==> config.mk <==
export PLATFORM = ihp-sg13g2
export DESIGN_NAME = bin_to_bcd_seq
export DESIGN_NICKNAME = d
export VERILOG_FILES = /design/src/rtl/bcd_pkg.sv /design/src/rtl/bcd_digit_adjust.sv /design/src/rtl/bin_to_bcd_seq.sv
export SDC_FILE = /design/constraint.sdc
export NUM_CORES = 1
export LEC_CHECK = 0
export ABC_CLOCK_PERIOD_IN_PS = 2800
export BUFFER_PORTS_ARGS = -buffer_cell sg13g2_buf_2
export CAP_MARGIN = 5
export CORE_ASPECT_RATIO = 0.9
export CORE_MARGIN = 25
export CORE_UTILIZATION = 55
export DETAILED_ROUTE_END_ITERATION = 16
export GPL_TIMING_DRIVEN = 1
export MAX_ROUTING_LAYER = Metal4
export PLACE_DENSITY = 0.87
export SETUP_SLACK_MARGIN = 0.4
export SLEW_MARGIN = 20
export SYNTH_ARGS = -nofsm -noshare
export SYNTH_HDL_FRONTEND = slang
export SYNTH_SLANG_ARGS = --single-unit
==> constraint.sdc <==
create_clock -name CLK -period 2.8 [get_ports CLK]
set_input_delay 0.56 -clock CLK [delete_from_list [all_inputs] [get_ports CLK]]
set_output_delay 0.56 -clock CLK [all_outputs]
set_load 0.03 [all_outputs]
==> src/rtl/bcd_pkg.sv <==
// Shared types and constants for the sequential binary-to-BCD converter.
package bcd_pkg;

    typedef enum logic [1:0] {IDLE, SHIFT, FINISH} state_t;

    localparam int BCD_DIGIT_W = 4;
    localparam logic [BCD_DIGIT_W-1:0] ADJ_THRESHOLD = 4'd5;
    localparam logic [BCD_DIGIT_W-1:0] ADJ_ADD       = 4'd3;

    // Smallest digit count whose decimal range covers 2^bin_w - 1.
    function automatic int min_digits(input int bin_w);
        longint unsigned max_val;
        longint unsigned pow10;
        int d;
        max_val = (64'd1 << bin_w) - 64'd1;
        pow10   = 64'd1;
        d       = 0;
        for (int i = 0; i < 20; i++) begin
            if (pow10 <= max_val) begin
                pow10 = pow10 * 64'd10;
                d++;
            end
        end
        return d;
    endfunction

endpackage

==> src/rtl/bcd_digit_adjust.sv <==
// Double-dabble digit correction: a digit of 5..9 gets +3 so the following shift carries into the next digit.
module bcd_digit_adjust
    import bcd_pkg::*;
(
    input  logic [BCD_DIGIT_W-1:0] din,
    output logic [BCD_DIGIT_W-1:0] dout
);

    always_comb begin
        dout = (din >= ADJ_THRESHOLD) ? din + ADJ_ADD : din;
    end

endmodule

==> src/rtl/bin_to_bcd_seq.sv <==
// Sequential binary-to-BCD converter (shift-and-add-3), one input bit per clock,
// START/BUSY/DONE handshake with a registered, held BCD result.
module bin_to_bcd_seq
    import bcd_pkg::*;
#(
    parameter int BIN_W  = 16,
    parameter int DIGITS = 5
) (
    input  logic                          CLK,
    input  logic                          RST_N,
    input  logic                          START,
    input  logic [BIN_W-1:0]              BIN_IN,
    output logic                          BUSY,
    output logic                          DONE,
    output logic [BCD_DIGIT_W*DIGITS-1:0] BCD_OUT
);

    localparam int BCD_W = BCD_DIGIT_W * DIGITS;
    localparam int CNT_W = $clog2(BIN_W + 1);
    localparam logic [CNT_W-1:0] CNT_LOAD = CNT_W'(BIN_W);
    localparam logic [CNT_W-1:0] CNT_LAST = CNT_W'(1);

    generate
        if (DIGITS < min_digits(BIN_W)) begin : g_digits_check
            $error("bin_to_bcd_seq: DIGITS=%0d cannot hold BIN_W=%0d", DIGITS, BIN_W);
        end
    endgenerate

    state_t           state;
    state_t           state_nxt;
    logic             accept;
    logic [BIN_W-1:0] bin_shift;
    logic [BCD_W-1:0] bcd_work;
    logic [BCD_W-1:0] bcd_adj;
    logic [BCD_W-1:0] bcd_shifted;
    logic [BCD_W-1:0] bcd_out;
    logic [CNT_W-1:0] cnt;

    genvar gi;
    generate
        for (gi = 0; gi < DIGITS; gi++) begin : g_adj
            bcd_digit_adjust u_adj (
                .din  (bcd_work[gi*BCD_DIGIT_W +: BCD_DIGIT_W]),
                .dout (bcd_adj[gi*BCD_DIGIT_W +: BCD_DIGIT_W])
            );
        end
    endgenerate

    assign bcd_shifted = {bcd_adj[BCD_W-2:0], bin_shift[BIN_W-1]};

    // FINISH also accepts START so back-to-back conversions keep BUSY high.
    always_comb begin
        state_nxt = state;
        accept    = 1'b0;
        case (state)
            IDLE: begin
                if (START) begin
                    accept    = 1'b1;
                    state_nxt = SHIFT;
                end
            end
            SHIFT: begin
                if (cnt == CNT_LAST) state_nxt = FINISH;
            end
            FINISH: begin
                if (START) begin
                    accept    = 1'b1;
                    state_nxt = SHIFT;
                end else begin
                    state_nxt = IDLE;
                end
            end
            default: state_nxt = IDLE;
        endcase
    end

    always_ff @(posedge CLK or negedge RST_N) begin
        if (!RST_N) state <= IDLE;
        else        state <= state_nxt;
    end

    always_ff @(posedge CLK or negedge RST_N) begin
        if (!RST_N) begin
            bin_shift <= '0;
            bcd_work  <= '0;
            bcd_out   <= '0;
            cnt       <= '0;
        end else if (accept) begin
            bin_shift <= BIN_IN;
            bcd_work  <= '0;
            cnt       <= CNT_LOAD;
        end else if (state == SHIFT) begin
            bin_shift <= {bin_shift[BIN_W-2:0], 1'b0};
            bcd_work  <= bcd_shifted;
            cnt       <= cnt - 1'b1;
            if (cnt == CNT_LAST) bcd_out <= bcd_shifted;
        end
    end

    assign BUSY    = (state != IDLE);
    assign DONE    = (state == FINISH);
    assign BCD_OUT = bcd_out;

endmodule

==> metrics.yaml, run 1 <==
slew_violations: 0
core_area_mm2: 0.009362
critPathMaxFanout: 8
vias: 2453
gr-max-usage-layer: "Metal2"
switching_share_pct: 29.00
outcome: "complete, but fails checks"
ys_seq_area_share_pct: 57.59
netSwitchingPower_mw: 1.043
nets: 407
whs_ns: 0.2843
cts_root_buffer: "buf_4"
num-fill-cells: 433
grt_use_metal4_pct: 0.1707
leakage_nw: 244.5
std_cell_rows: 24
synthSimpleGateAreaFrac_pct: 16.66
synth_compound_area_share_pct: 16.10
worstSetupPathType: "reg2reg"
skew_ns: 0.004946
yosysMostFrequentCell: "dfrbpq_1"
globalplace.congestion: 0.5885
start_util_pct: 57.25
synth_flop_cell: "dfrbpq_1"
yosysWarnings: 1
synth_area_per_cell_um2: 17.07
boundaryPins: 41
cts.htree.levels: 4
routed_wl_mm: 9.782
nWellTaps: 0
cts_tree: "built"
fp.dieArea_mm2: 0.02213
cts_resized: 0
drv_fanout: 1
hpwl_mm: 7.389
pre_cts_ws_ns: 1.232
metal3_length_mm: 3.686
synth_comb_area_leader: "simple AND/OR/NAND/NOR gates"
yosys.area.top_type_share_pct: 57.59
critPathMaxStageDelay_ns: 0.42
drc: 0
synthTopCellsByCount: "dfrbpq_1 (63), nand2_1 (58), o21ai_1 (49), a22oi_1 (23), inv_1 (17)"
cts_made_buffers: 17
setup_slack_ns: 1.329
crit_slowest_cell: "nand4_1"
p_comb_share_pct: 27.8
path_common_cell: "buf_1"
holdBufCountCts: 0
clock-sinks: 63
final_layout_size_suffix_gt1_share_pct: 15.25
grt_use_metal2_pct: 18.03
fp.dieH_um: 143.7
die_x_um: 154.1
setup_viol: 0
clockBufferDepth: 2
violations: "max-fanout violations"
synth_xor_area_share_pct: 1.625
timing.setup.tns_ns: 0
overflow: 0
timing.final.crit_share_pct: 52.52
synthesis.nets: 333
grt_pass1_wl_mm: 15.91
powerDensity_mw_per_mm2: 583.8
antenna_found_initial: 0
start_kind: "flip-flop"
pwr-share-seq_pct: 53.7
dr_wl_metal4_um: 380
maxCapViolCount: 0
design_area_mm2: 0.006160
grt_setup_unrepaired: "false"
wire_per_inst_um: 25.28
synth_seq_cells: 63
netlist_area_mm2: 0.005360
vdd_drop_max_uv: 5563
grt_max_degree: 17
syn_inst: 314
p_int_mw: 2.553
track_usage_pct: 8.947
final_core_util_pct: 65.79
worstSetupEndpointType: "flip-flop"
grt_util_metal3_pct: 8.718
worst_slew_pin_slew_ns: 0.4463
clk_latency_ns: 0.33
first_global_vias: 2462
post_dp_cell_area_mm2: 0.005763
path_clk_slew_ns: 0.03
max_freq_ghz: 0.6800
synth_mux_area_share_pct: 2.031
yosys-top-cells-area: "dfrbpq_1 (58%), o21ai_1 (8.3%), nand2_1 (7.9%), a22oi_1 (4.7%), a21oi_1 (2.2%)"
firstDrtPassIters: 4
yosysTopAreaCell: "dfrbpq_1"
finalHoldViolCount: 0
via_per_inst: 6.339
required_ns: 3.00
syn_to_final_growth_pct: 14.93
path_cells: "nor2b_2, nand4_1, buf_1, buf_1, nand2_1, o21ai_1"
cts_setup_buffers: 0
dr.first_iter.drc_count: 237
min_period_ns: 1.471
postRouteAntennaNets: 0
min_path_type: "reg2reg"
power_frac_clock_pct: 18.6
n_antenna_cell: 0
portBuffers: 40
crit_arrival_ns: 1.67
ys_types: 25
metal2Wirelength_mm: 5.715
slew_headroom_pct: 82.20
-- sequential cells by signal (all words and copies together) (netlist names) --
signal	cells
BCD_OUT	20
bcd_work	20
bin_shift	16
cnt	5
state	2
-- cell usage in the layout (no fill, tap or decap), drive strengths merged, types with 2 or more instances in the layout --
cell type   n
nand2      58
nor2       16
xnor2       6
a21o        4
nand3       6
buf        94
mux2        6
dfrbpq     63
nor2b       6
and2        2
inv        18
a22oi      23
o21ai      49
a21oi      13
nor3       14
nand2b      5
-- layer usage --
| layer | part of all wire, % | vias to the layer above |
|---|---|---|
| Metal5 | 0 | - |
| Metal4 | 3.9 | 0 |
| Metal3 | 38 | 79 |
| Metal2 | 58 | 1110 |
| Metal1 | - | 1264 |
-- critical path: cells and delay by family, from the launching register on --
| kind | cells | cell delay, ns |
|---|---|---|
| buf+inv | 2 | 0.39 |
| simple gates | 3 | 0.68 |
| flops | 1 | 0.23 |
| compound gates | 1 | 0.05 |
-- power groups by stage --
| stage | Clock (mW) | Combinational [mW] | Sequential, mW |
|---|---|---|---|
| after detailed placement | 0 | 0.987 | 1.94 |
| after global placement | 0 | 0.944 | 1.92 |
| after CTS | 0.679 | 1.00 | 1.93 |
| final | 0.669 | 0.998 | 1.93 |
| after global routing | 0.717 | 1.11 | 1.97 |
| after floorplan | 0 | 0.633 | 1.98 |
-- final timing paths --
check	start	endpoint	slack [ns]	cells after the start
worst max register to register	state[0]$_DFFE_PN0P_	BCD_OUT[3]$_DFFE_PN0P_	1.33	6
max in group asynchronous	RST_N	bin_shift[3]$_DFFE_PN0P_	1.80	3
min in group asynchronous	RST_N	BCD_OUT[11]$_DFFE_PN0P_	0.47	1
worst max-delay path	state[0]$_DFFE_PN0P_	BCD_OUT[3]$_DFFE_PN0P_	1.33	6
worst min register to register	BCD_OUT[13]$_DFFE_PN0P_	BCD_OUT[13]$_DFFE_PN0P_	0.28	2
worst min-delay path	BCD_OUT[13]$_DFFE_PN0P_	BCD_OUT[13]$_DFFE_PN0P_	0.28	2
-- through the flow --
stage / cells / total power, mW
global placement: 369 / 2.865
detailed placement: 369 / 2.925
finish: 387 / 3.596
CTS: 387 / 3.610
global route: 387 / 3.797
floorplan: 314 / 2.616
-- logic make-up (layout without fill, tap and decap cells) --
kind of cell / count (synthesis) / after routing
simple gates: 111 / 111
mux: 6 / 6
buf+inv: 39 / 112
flops: 63 / 63
xor+xnor: 6 / 6
compound gates: 89 / 89
-- cell type report --
| class | instances | area [µm²] | area share [%] |
|---|---|---|---|
| multi-input cells | 212 | 1952 | 31.69 |
| clock buffers | 17 | 391.9 | 6.362 |
| flip-flops and latches | 63 | 3086 | 50.10 |
| repair buffers | 77 | 631.4 | 10.25 |
| clock inverters | 1 | 5.443 | 0.08837 |
| inverters | 17 | 92.53 | 1.502 |
(Power assumes the default switching activity.)
==> run 2: changes to the inputs <==
--- a/config.mk
+++ b/config.mk
@@ -5,7 +5,7 @@
 export SDC_FILE = /design/constraint.sdc
 export NUM_CORES = 1
 export LEC_CHECK = 0
-export ABC_CLOCK_PERIOD_IN_PS = 2800
+export ABC_CLOCK_PERIOD_IN_PS = 1460
 export BUFFER_PORTS_ARGS = -buffer_cell sg13g2_buf_2
 export CAP_MARGIN = 5
 export CORE_ASPECT_RATIO = 0.9
==> constraint.sdc (replaced) <==
create_clock -name CLK -period 1.46 [get_ports CLK]
set_input_delay 0.292 -clock CLK [delete_from_list [all_inputs] [get_ports CLK]]
set_output_delay 0.292 -clock CLK [all_outputs]
set_load 0.03 [all_outputs]
==> run 2 against run 1 <==
  * The run still ends with max-fanout violations unresolved
  * Die area did not move
  * Count of clock-buffer cells in the layout did not move
  * Sequential share of layout area fell by 1.6 points
  * First-iteration DRC count rose by 19%
  * Clock skew rose by 0.0017 ns
  * Maximum frequency rose by 39%
  * Critical path depth fell by 1
  * Sequential power rose by 93%
  * Power rose by 98%
  * Cell count rose by 3.9%
  * Critical path type unchanged
  * Critical endpoint is now BCD_OUT[16]$_DFFE_PN0P_
  * Highest routed layer unchanged
==> metrics.yaml, run 2 (same netlist as run 1, synthesis figures left out) <==
path_clk_slew_ns: 0.03  # about the same
timing.final.crit_share_pct: 72.49  # was 52.52%
final_layout_size_suffix_gt1_share_pct: 19.65  # was 15.25%
firstDrtPassIters: 6  # was 4
overflow: 0  # unchanged
grt_max_degree: 17  # unchanged
hold_end: "bin_shift[12]$_DFFE_PN0P_"  # was BCD_OUT[13]$_DFFE_PN0P_
drv_fanout: 1  # unchanged
timing.setup.tns_ns: 0  # unchanged
worstHoldPathCells: 3  # was 2
std_cell_rows: 24  # unchanged
min_period_ns: 1.058  # was 1.471 ns
core_area_mm2: 0.009362  # unchanged
critPathMaxFanout: 8  # unchanged
reg2reg_depth: 5  # was 6
cts_tree: "built"  # unchanged
mostFrequentLayoutCell: "dfrbpq_1"  # unchanged
clk_latency_ns: 0.33  # about the same
maxCapViolCount: 0  # unchanged
max_freq_ghz: 0.9449  # was 0.6800 GHz
nets: 422  # was 407
powerDensity_mw_per_mm2: 1118  # was 583.8 mW/mm²
drc: 0  # unchanged
worstSetupPathType: "reg2reg"  # unchanged
wire_per_inst_um: 28.78  # was 25.28 µm
holdBufCountCts: 0  # unchanged
portBuffers: 40  # unchanged
nWellTaps: 0  # unchanged
clockBufferDepth: 2  # unchanged
crit_slowest_cell: "dfrbpq_2"  # was nand4_1
slew_headroom_pct: 89.95  # was 82.20%
die_x_um: 154.1  # unchanged
hpwl_mm: 7.704  # was 7.389 mm
outcome: "complete, but fails checks"  # unchanged
syn_to_final_growth_pct: 18.92  # was 14.93%
worst_r2r_startpoint: "state[0]$_DFFE_PN0P_"  # unchanged
worstSetupEndpointType: "flip-flop"  # unchanged
first_global_vias: 2575  # was 2462
cts_made_buffers: 17  # unchanged
ff2ff_setup_slack_ns: 0.40  # was 1.33 ns
setup_slack_ns: 0.4017  # was 1.329 ns
cts_root_buffer: "buf_4"  # unchanged
clock-sinks: 63  # unchanged
vias: 2663  # was 2453
hp-start: "BIN_IN[12]"  # was BCD_OUT[13]$_DFFE_PN0P_
dr.first_iter.drc_count: 282  # was 237
fp.dieArea_mm2: 0.02213  # unchanged
crit_family: "simple AND/OR/NAND/NOR gates"  # unchanged
pre_cts_ws_ns: 0.1336  # was 1.232 ns
leakage_nw: 236.9  # was 244.5 nW
vdd_drop_max_uv: 19350  # was 5563 µV
min_path_type: "in2reg"  # was reg2reg
cts.htree.levels: 4  # unchanged
crit_arrival_ns: 1.27  # was 1.67 ns
start_kind: "flip-flop"  # unchanged
slew_violations: 0  # unchanged
n_antenna_cell: 0  # unchanged
routed_wl_mm: 11.57  # was 9.782 mm
via_per_inst: 6.624  # was 6.339
postRouteAntennaNets: 0  # unchanged
grt_pass1_wl_mm: 17.04  # was 15.91 mm
critical_path_buf_inv_count: 2  # unchanged
boundaryPins: 41  # unchanged
critPathMaxStageDelay_ns: 0.22  # was 0.42 ns
skew_ns: 0.006658  # was 0.004946 ns
grt_setup_unrepaired: "true"  # was false
required_ns: 1.67  # was 3.00 ns
track_usage_pct: 9.622  # was 8.947%
num-fill-cells: 409  # was 433
final_cell_mix: "dfrbpq_1 (61), nand2_1 (58), o21ai_1 (49), buf_2 (48), buf_1 (37)"  # was dfrbpq_1 (63), nand2_1 (58), o21ai_1 (49), buf_2 (40), buf_1 (37)
violations: "max-fanout violations"  # unchanged
globalplace.congestion: 0.5887  # was 0.5885
worst_slew_pin_slew_ns: 0.2519  # was 0.4463 ns
finalHoldViolCount: 0  # unchanged
path_cells: "nor2b_2, nand4_1, buf_4, buf_8, mux2_1"  # was nor2b_2, nand4_1, buf_1, buf_1, nand2_1, o21ai_1
start_util_pct: 57.25  # unchanged
antenna_found_initial: 0  # unchanged
fp.dieH_um: 143.7  # unchanged
r2r_end: "BCD_OUT[16]$_DFFE_PN0P_"  # was BCD_OUT[3]$_DFFE_PN0P_
setup_viol: 0  # unchanged
==> run 2: how the worst max path moves through the flow <==
stage,end,cells after the start,from
after floorplan,bcd_work[7]$_DFFE_PN0P_,7,START
after global placement,bin_shift[9]$_DFFE_PN0P_,7,START
after detailed placement,bin_shift[10]$_DFFE_PN0P_,7,START
after CTS,DONE,2,state[1]$_DFFE_PN0P_
after global routing,bin_shift[6]$_DFFE_PN0P_,7,state[1]$_DFFE_PN0P_
final,BCD_OUT[16]$_DFFE_PN0P_,5,state[0]$_DFFE_PN0P_
==> run 2: final cells by class <==
class                   count  area (µm²)  share of cell area, %
clock buffers              17       391.9                  6.149
multi-input cells         212        1960                  30.74
flip-flops and latches     63        3090                  48.48
clock inverters             1       5.443                0.08540
repair buffers             92       832.8                  13.07
inverters                  17       94.35                  1.480
==> run 2: worst reg2reg max path: stages (launching register included) <==
cell	delay, ns
dfrbpq_2	0.22
nor2b_2	0.17
nand4_1	0.17
buf_4	0.15
buf_8	0.09
mux2_1	0.14
==> run 2: report_power, final <==
group	total, mW	internal, mW	switching [mW]
sequential	3.73	3.36	0.372
combinational	2.08	0.790	1.29
clock	1.31	0.826	0.486
==> run 2: layer usage <==
metal	vias up	global-route usage, %	routed length (µm)
Metal1	1298	-	-
Metal2	1201	19.36	6087
Metal3	164	9.191	4247
Metal4	0	0.4695	1236
Metal5	-	-	0
==> run 2: stage by stage <==
stage	cell area [µm²]	std cells	hold slack [ns]	utilization, %	power, mW
6_report	6374	402	0.1510	68.08	7.124
3_3_place_gp	5797	373	0.2707	61.92	5.490
3_5_place_dp	5797	373	0.2764	61.92	5.621
2_1_floorplan	5360	314	0.2670	-	5.017
5_1_grt	6374	402	0.1416	68.08	7.504
4_1_cts	6281	397	0.1434	67.09	7.004
==> run 2: what timing repair did <==
action / in CTS / in global routing
resized for setup: 11 / 15
pin swaps: 1 / 6
setup endpoints to repair: 36 / 32
setup buffers: 6 / 5
endpoints found under the hold margin: 0 / 0
==> run 3: changes to the inputs <==
--- a/config.mk
+++ b/config.mk
@@ -5,7 +5,8 @@
 export SDC_FILE = /design/constraint.sdc
 export NUM_CORES = 1
 export LEC_CHECK = 0
-export ABC_CLOCK_PERIOD_IN_PS = 1460
+export ABC_AREA = 1
+export ABC_CLOCK_PERIOD_IN_PS = 1100
 export BUFFER_PORTS_ARGS = -buffer_cell sg13g2_buf_2
 export CAP_MARGIN = 5
 export CORE_ASPECT_RATIO = 0.9
==> constraint.sdc (replaced) <==
create_clock -name CLK -period 1.1 [get_ports CLK]
set_input_delay 0.22 -clock CLK [delete_from_list [all_inputs] [get_ports CLK]]
set_output_delay 0.22 -clock CLK [all_outputs]
set_load 0.03 [all_outputs]
==> run 3 against run 2 <==
  * The run still ends with max-fanout violations unresolved
  * Via count increased by 0.41%
  * Design area increased by 22%
  * First-iteration DRC count fell by 6.7%
  * Clock skew is 0.0034 ns lower
  * Power grew 67%
  * Hold slack lost 0.089 ns
  * Largest power group unchanged
==> metrics.yaml, run 3 <==
final_cell_mix: "buf_1 (66), nand2_2 (58), buf_8 (56), o21ai_1 (47), nand2_1 (41)"  # was dfrbpq_1 (61), nand2_1 (58), o21ai_1 (49), buf_2 (48), buf_1 (37)
setup_viol: 0  # unchanged
fp.dieArea_mm2: 0.02230  # was 0.02213 mm²
yosysMostFrequentCell: "nand2_1"  # was dfrbpq_1
crit_arrival_ns: 1.19  # was 1.27 ns
reg2reg_depth: 8  # was 5
ys_seq_area_share_pct: 56.93  # was 57.59%
path_cells: "inv_4, nor2_2, buf_1, nor2_2, buf_2, buf_8, nand2_2, nand2_2"  # was nor2b_2, nand4_1, buf_4, buf_8, mux2_1
dr.first_iter.drc_count: 263  # was 282
routed_wl_mm: 12.01  # was 11.57 mm
start_util_pct: 57.37  # was 57.25%
vias: 2674  # was 2663
clock-sinks: 63  # unchanged
powerDensity_mw_per_mm2: 1533  # was 1118 mW/mm²
track_usage_pct: 10.07  # was 9.622%
first_global_vias: 2744  # was 2575
portBuffers: 40  # unchanged
globalplace.congestion: 0.6238  # was 0.5887
leakage_nw: 195.2  # was 236.9 nW
max_freq_ghz: 1.022  # was 0.9449 GHz
boundaryPins: 41  # unchanged
worst_slew_pin_slew_ns: 0.2252  # was 0.2519 ns
yosys-top-cells-area: "dfrbpq_1 (57%), nand2_1 (11%), o21ai_1 (7.9%), inv_1 (4.1%), nand2_2 (3.0%)"  # was dfrbpq_1 (58%), o21ai_1 (8.3%), nand2_1 (7.9%), a22oi_1 (4.7%), a21oi_1 (2.2%)
drc: 0  # unchanged
timing.setup.tns_ns: 0  # unchanged
n_antenna_cell: 0  # unchanged
synth_flop_cell: "dfrbpq_1"  # unchanged
gr-max-usage-layer: "Metal2"  # unchanged
core_area_mm2: 0.009449  # was 0.009362 mm²
maxCapViolCount: 0  # unchanged
cts_made_buffers: 17  # unchanged
required_ns: 1.31  # was 1.67 ns
antenna_found_initial: 0  # unchanged
syn_to_final_growth_pct: 42.87  # was 18.92%
ys_types: 23  # was 25
grt_use_metal2_pct: 19.35  # was 19.36%
grt_use_metal4_pct: 0.1599  # was 0.4695%
synth_area_per_cell_um2: 16.53  # was 17.07 µm²
clk_latency_ns: 0.33  # about the same
clockBufferDepth: 2  # unchanged
critPathMaxStageDelay_ns: 0.21  # was 0.22 ns
path_clk_slew_ns: 0.03  # about the same
crit_slowest_cell: "dfrbpq_2"  # unchanged
yosys.area.top_type_share_pct: 56.93  # was 57.59%
fin_cells: 471  # was 402
dp_cells: 389  # was 373
synthesis.nets: 347  # was 333
skew_ns: 0.003270  # was 0.006658 ns
grt_max_degree: 17  # unchanged
nWellTaps: 0  # unchanged
worst_r2r_startpoint: "state[0]$_DFFE_PN0P_"  # unchanged
hpwl_mm: 7.021  # was 7.704 mm
vdd_drop_max_uv: 16870  # was 19350 µV
worstHoldPathCells: 3  # unchanged
holdBufCountCts: 0  # unchanged
ff2ff_setup_slack_ns: 0.12  # was 0.40 ns
yosysWarnings: 1  # unchanged
worstSetupPathType: "reg2reg"  # unchanged
grt_setup_unrepaired: "true"  # unchanged
hp-start: "BIN_IN[0]"  # was BIN_IN[12]
cts_root_buffer: "buf_4"  # unchanged
grt_pass1_wl_mm: 18.34  # was 17.04 mm
hold_end: "bin_shift[0]$_DFFE_PN0P_"  # was bin_shift[12]$_DFFE_PN0P_
netlist_area_mm2: 0.005421  # was 0.005360 mm²
synth_seq_cells: 63  # unchanged
via_per_inst: 5.677  # was 6.624
timing.final.crit_share_pct: 88.96  # was 72.49%
cts.htree.levels: 4  # unchanged
mostFrequentLayoutCell: "buf_1"  # was dfrbpq_1
die_x_um: 154.7  # was 154.1 µm
min_period_ns: 0.9786  # was 1.058 ns
grt_util_metal3_pct: 10.58  # was 9.191%
yosysTopAreaCell: "dfrbpq_1"  # unchanged
r2r_end: "bcd_work[6]$_DFFE_PN0P_"  # was BCD_OUT[16]$_DFFE_PN0P_
nets: 478  # was 422
worstSetupEndpointType: "flip-flop"  # unchanged
start_kind: "flip-flop"  # unchanged
min_path_type: "in2reg"  # unchanged
p_total_mw: 11.88  # was 7.124 mW
slew_violations: 0  # unchanged
syn_inst: 328  # was 314
fp.dieH_um: 144.2  # was 143.7 µm
cts_tree: "built"  # unchanged
num-fill-cells: 322  # was 409
critPathMaxFanout: 6  # was 8
overflow: 0  # unchanged
wire_per_inst_um: 25.49  # was 28.78 µm
outcome: "complete, but fails checks"  # unchanged
drv_fanout: 1  # unchanged
postRouteAntennaNets: 0  # unchanged
finalHoldViolCount: 0  # unchanged
final_layout_size_suffix_gt1_share_pct: 41.40  # was 19.65%
violations: "max-fanout violations"  # unchanged
firstDrtPassIters: 4  # was 6
synthTopCellsByCount: "nand2_1 (84), dfrbpq_1 (63), o21ai_1 (47), inv_1 (41)"  # was dfrbpq_1 (63), nand2_1 (58), o21ai_1 (49), a22oi_1 (23), inv_1 (17)
slew_headroom_pct: 91.02  # was 89.95%
std_cell_rows: 24  # unchanged
[run 3: changes by cell type after synthesis, moves of 5 or more]
cell,change
a22oi_1,-8
buf_1,-10
inv_1,+24
inv_2,+9
mux2_1,-6
nand2_1,+26
nand2_2,+15
nand2b_1,-5
nor2_1,-14
nor3_1,-12
[run 3: how the worst max path moves through the flow]
| stage | start | to | slack (ns) | cells past startpoint |
|---|---|---|---|---|
| after global routing | state[0]$_DFFE_PN0P_ | bcd_work[0]$_DFFE_PN0P_ | 0.05 | 8 |
| after CTS | state[1]$_DFFE_PN0P_ | BUSY | 0.14 | 3 |
| after global placement | cnt[4]$_DFFE_PN0P_ | BCD_OUT[13]$_DFFE_PN0P_ | 0.08 | 8 |
| final | state[0]$_DFFE_PN0P_ | bcd_work[6]$_DFFE_PN0P_ | 0.12 | 8 |
| after detailed placement | cnt[4]$_DFFE_PN0P_ | BCD_OUT[13]$_DFFE_PN0P_ | 0.04 | 8 |
| after floorplan | cnt[4]$_DFFE_PN0P_ | BCD_OUT[8]$_DFFE_PN0P_ | 0.28 | 9 |
[run 3: routing by layer]
| metal | wire length (µm) | share of wire, % |
|---|---|---|
| Metal5 | 0 | 0 |
| Metal4 | 363 | 3.0 |
| Metal3 | 4780 | 40 |
| Metal2 | 6865 | 57 |
[run 3: layout make-up]
class | instances | area, µm² | share of cell area [%]
clock buffer | 30 | 486.3 | 6.278
timing repair buffer | 125 | 1836 | 23.71
multi-input combinational | 201 | 1958 | 25.28
inverter | 51 | 328.4 | 4.240
sequential | 63 | 3132 | 40.43
clock inverter | 1 | 5.443 | 0.07027
[run 3: where the power goes]
part / internal [mW] / switching, mW
Sequential: 4.67 / 0.496
Combinational: 2.34 / 2.46
Clock: 1.23 / 0.679
Total: 8.24 / 3.63
[run 3: timing repair]
| item | CTS | global route |
|---|---|---|
| setup buffers | 38 | 13 |
| pin swaps | 19 | 5 |
| setup endpoints to repair | 84 | 85 |
| gates resized for setup | 148 | 17 |
[run 3: per-stage QoR]
step	cell area [µm²]	worst slack [ns]	hold slack [ns]	util (%)
global route	7746	0.04731	0.04085	81.97
CTS	7550	0.1394	0.04620	79.90
finish	7746	0.1214	0.06168	81.97
global placement	5882	0.08404	0.2838	62.25
detailed placement	5882	0.03504	0.2842	62.25
floorplan	5548	0.2823	0.2692	-
[run 3: logic make-up (layout without fill, tap and decap cells)]
family / Yosys count / after routing / synth area share [%]
buffers and inverters: 64 / 207 / 10.01
AOI/OAI and AO/OA: 76 / 76 / 13.28
and+or+nand+nor: 116 / 116 / 17.37
xor gates and xnor gates: 9 / 9 / 2.410
DFF: 63 / 63 / 56.93
[run 3: worst max-delay path: cells and delay by family (launching register included)]
kind	cells	cell delay, ns
and+or+nand+nor	4	0.31
buffers and inverters	4	0.36
DFF	1	0.21
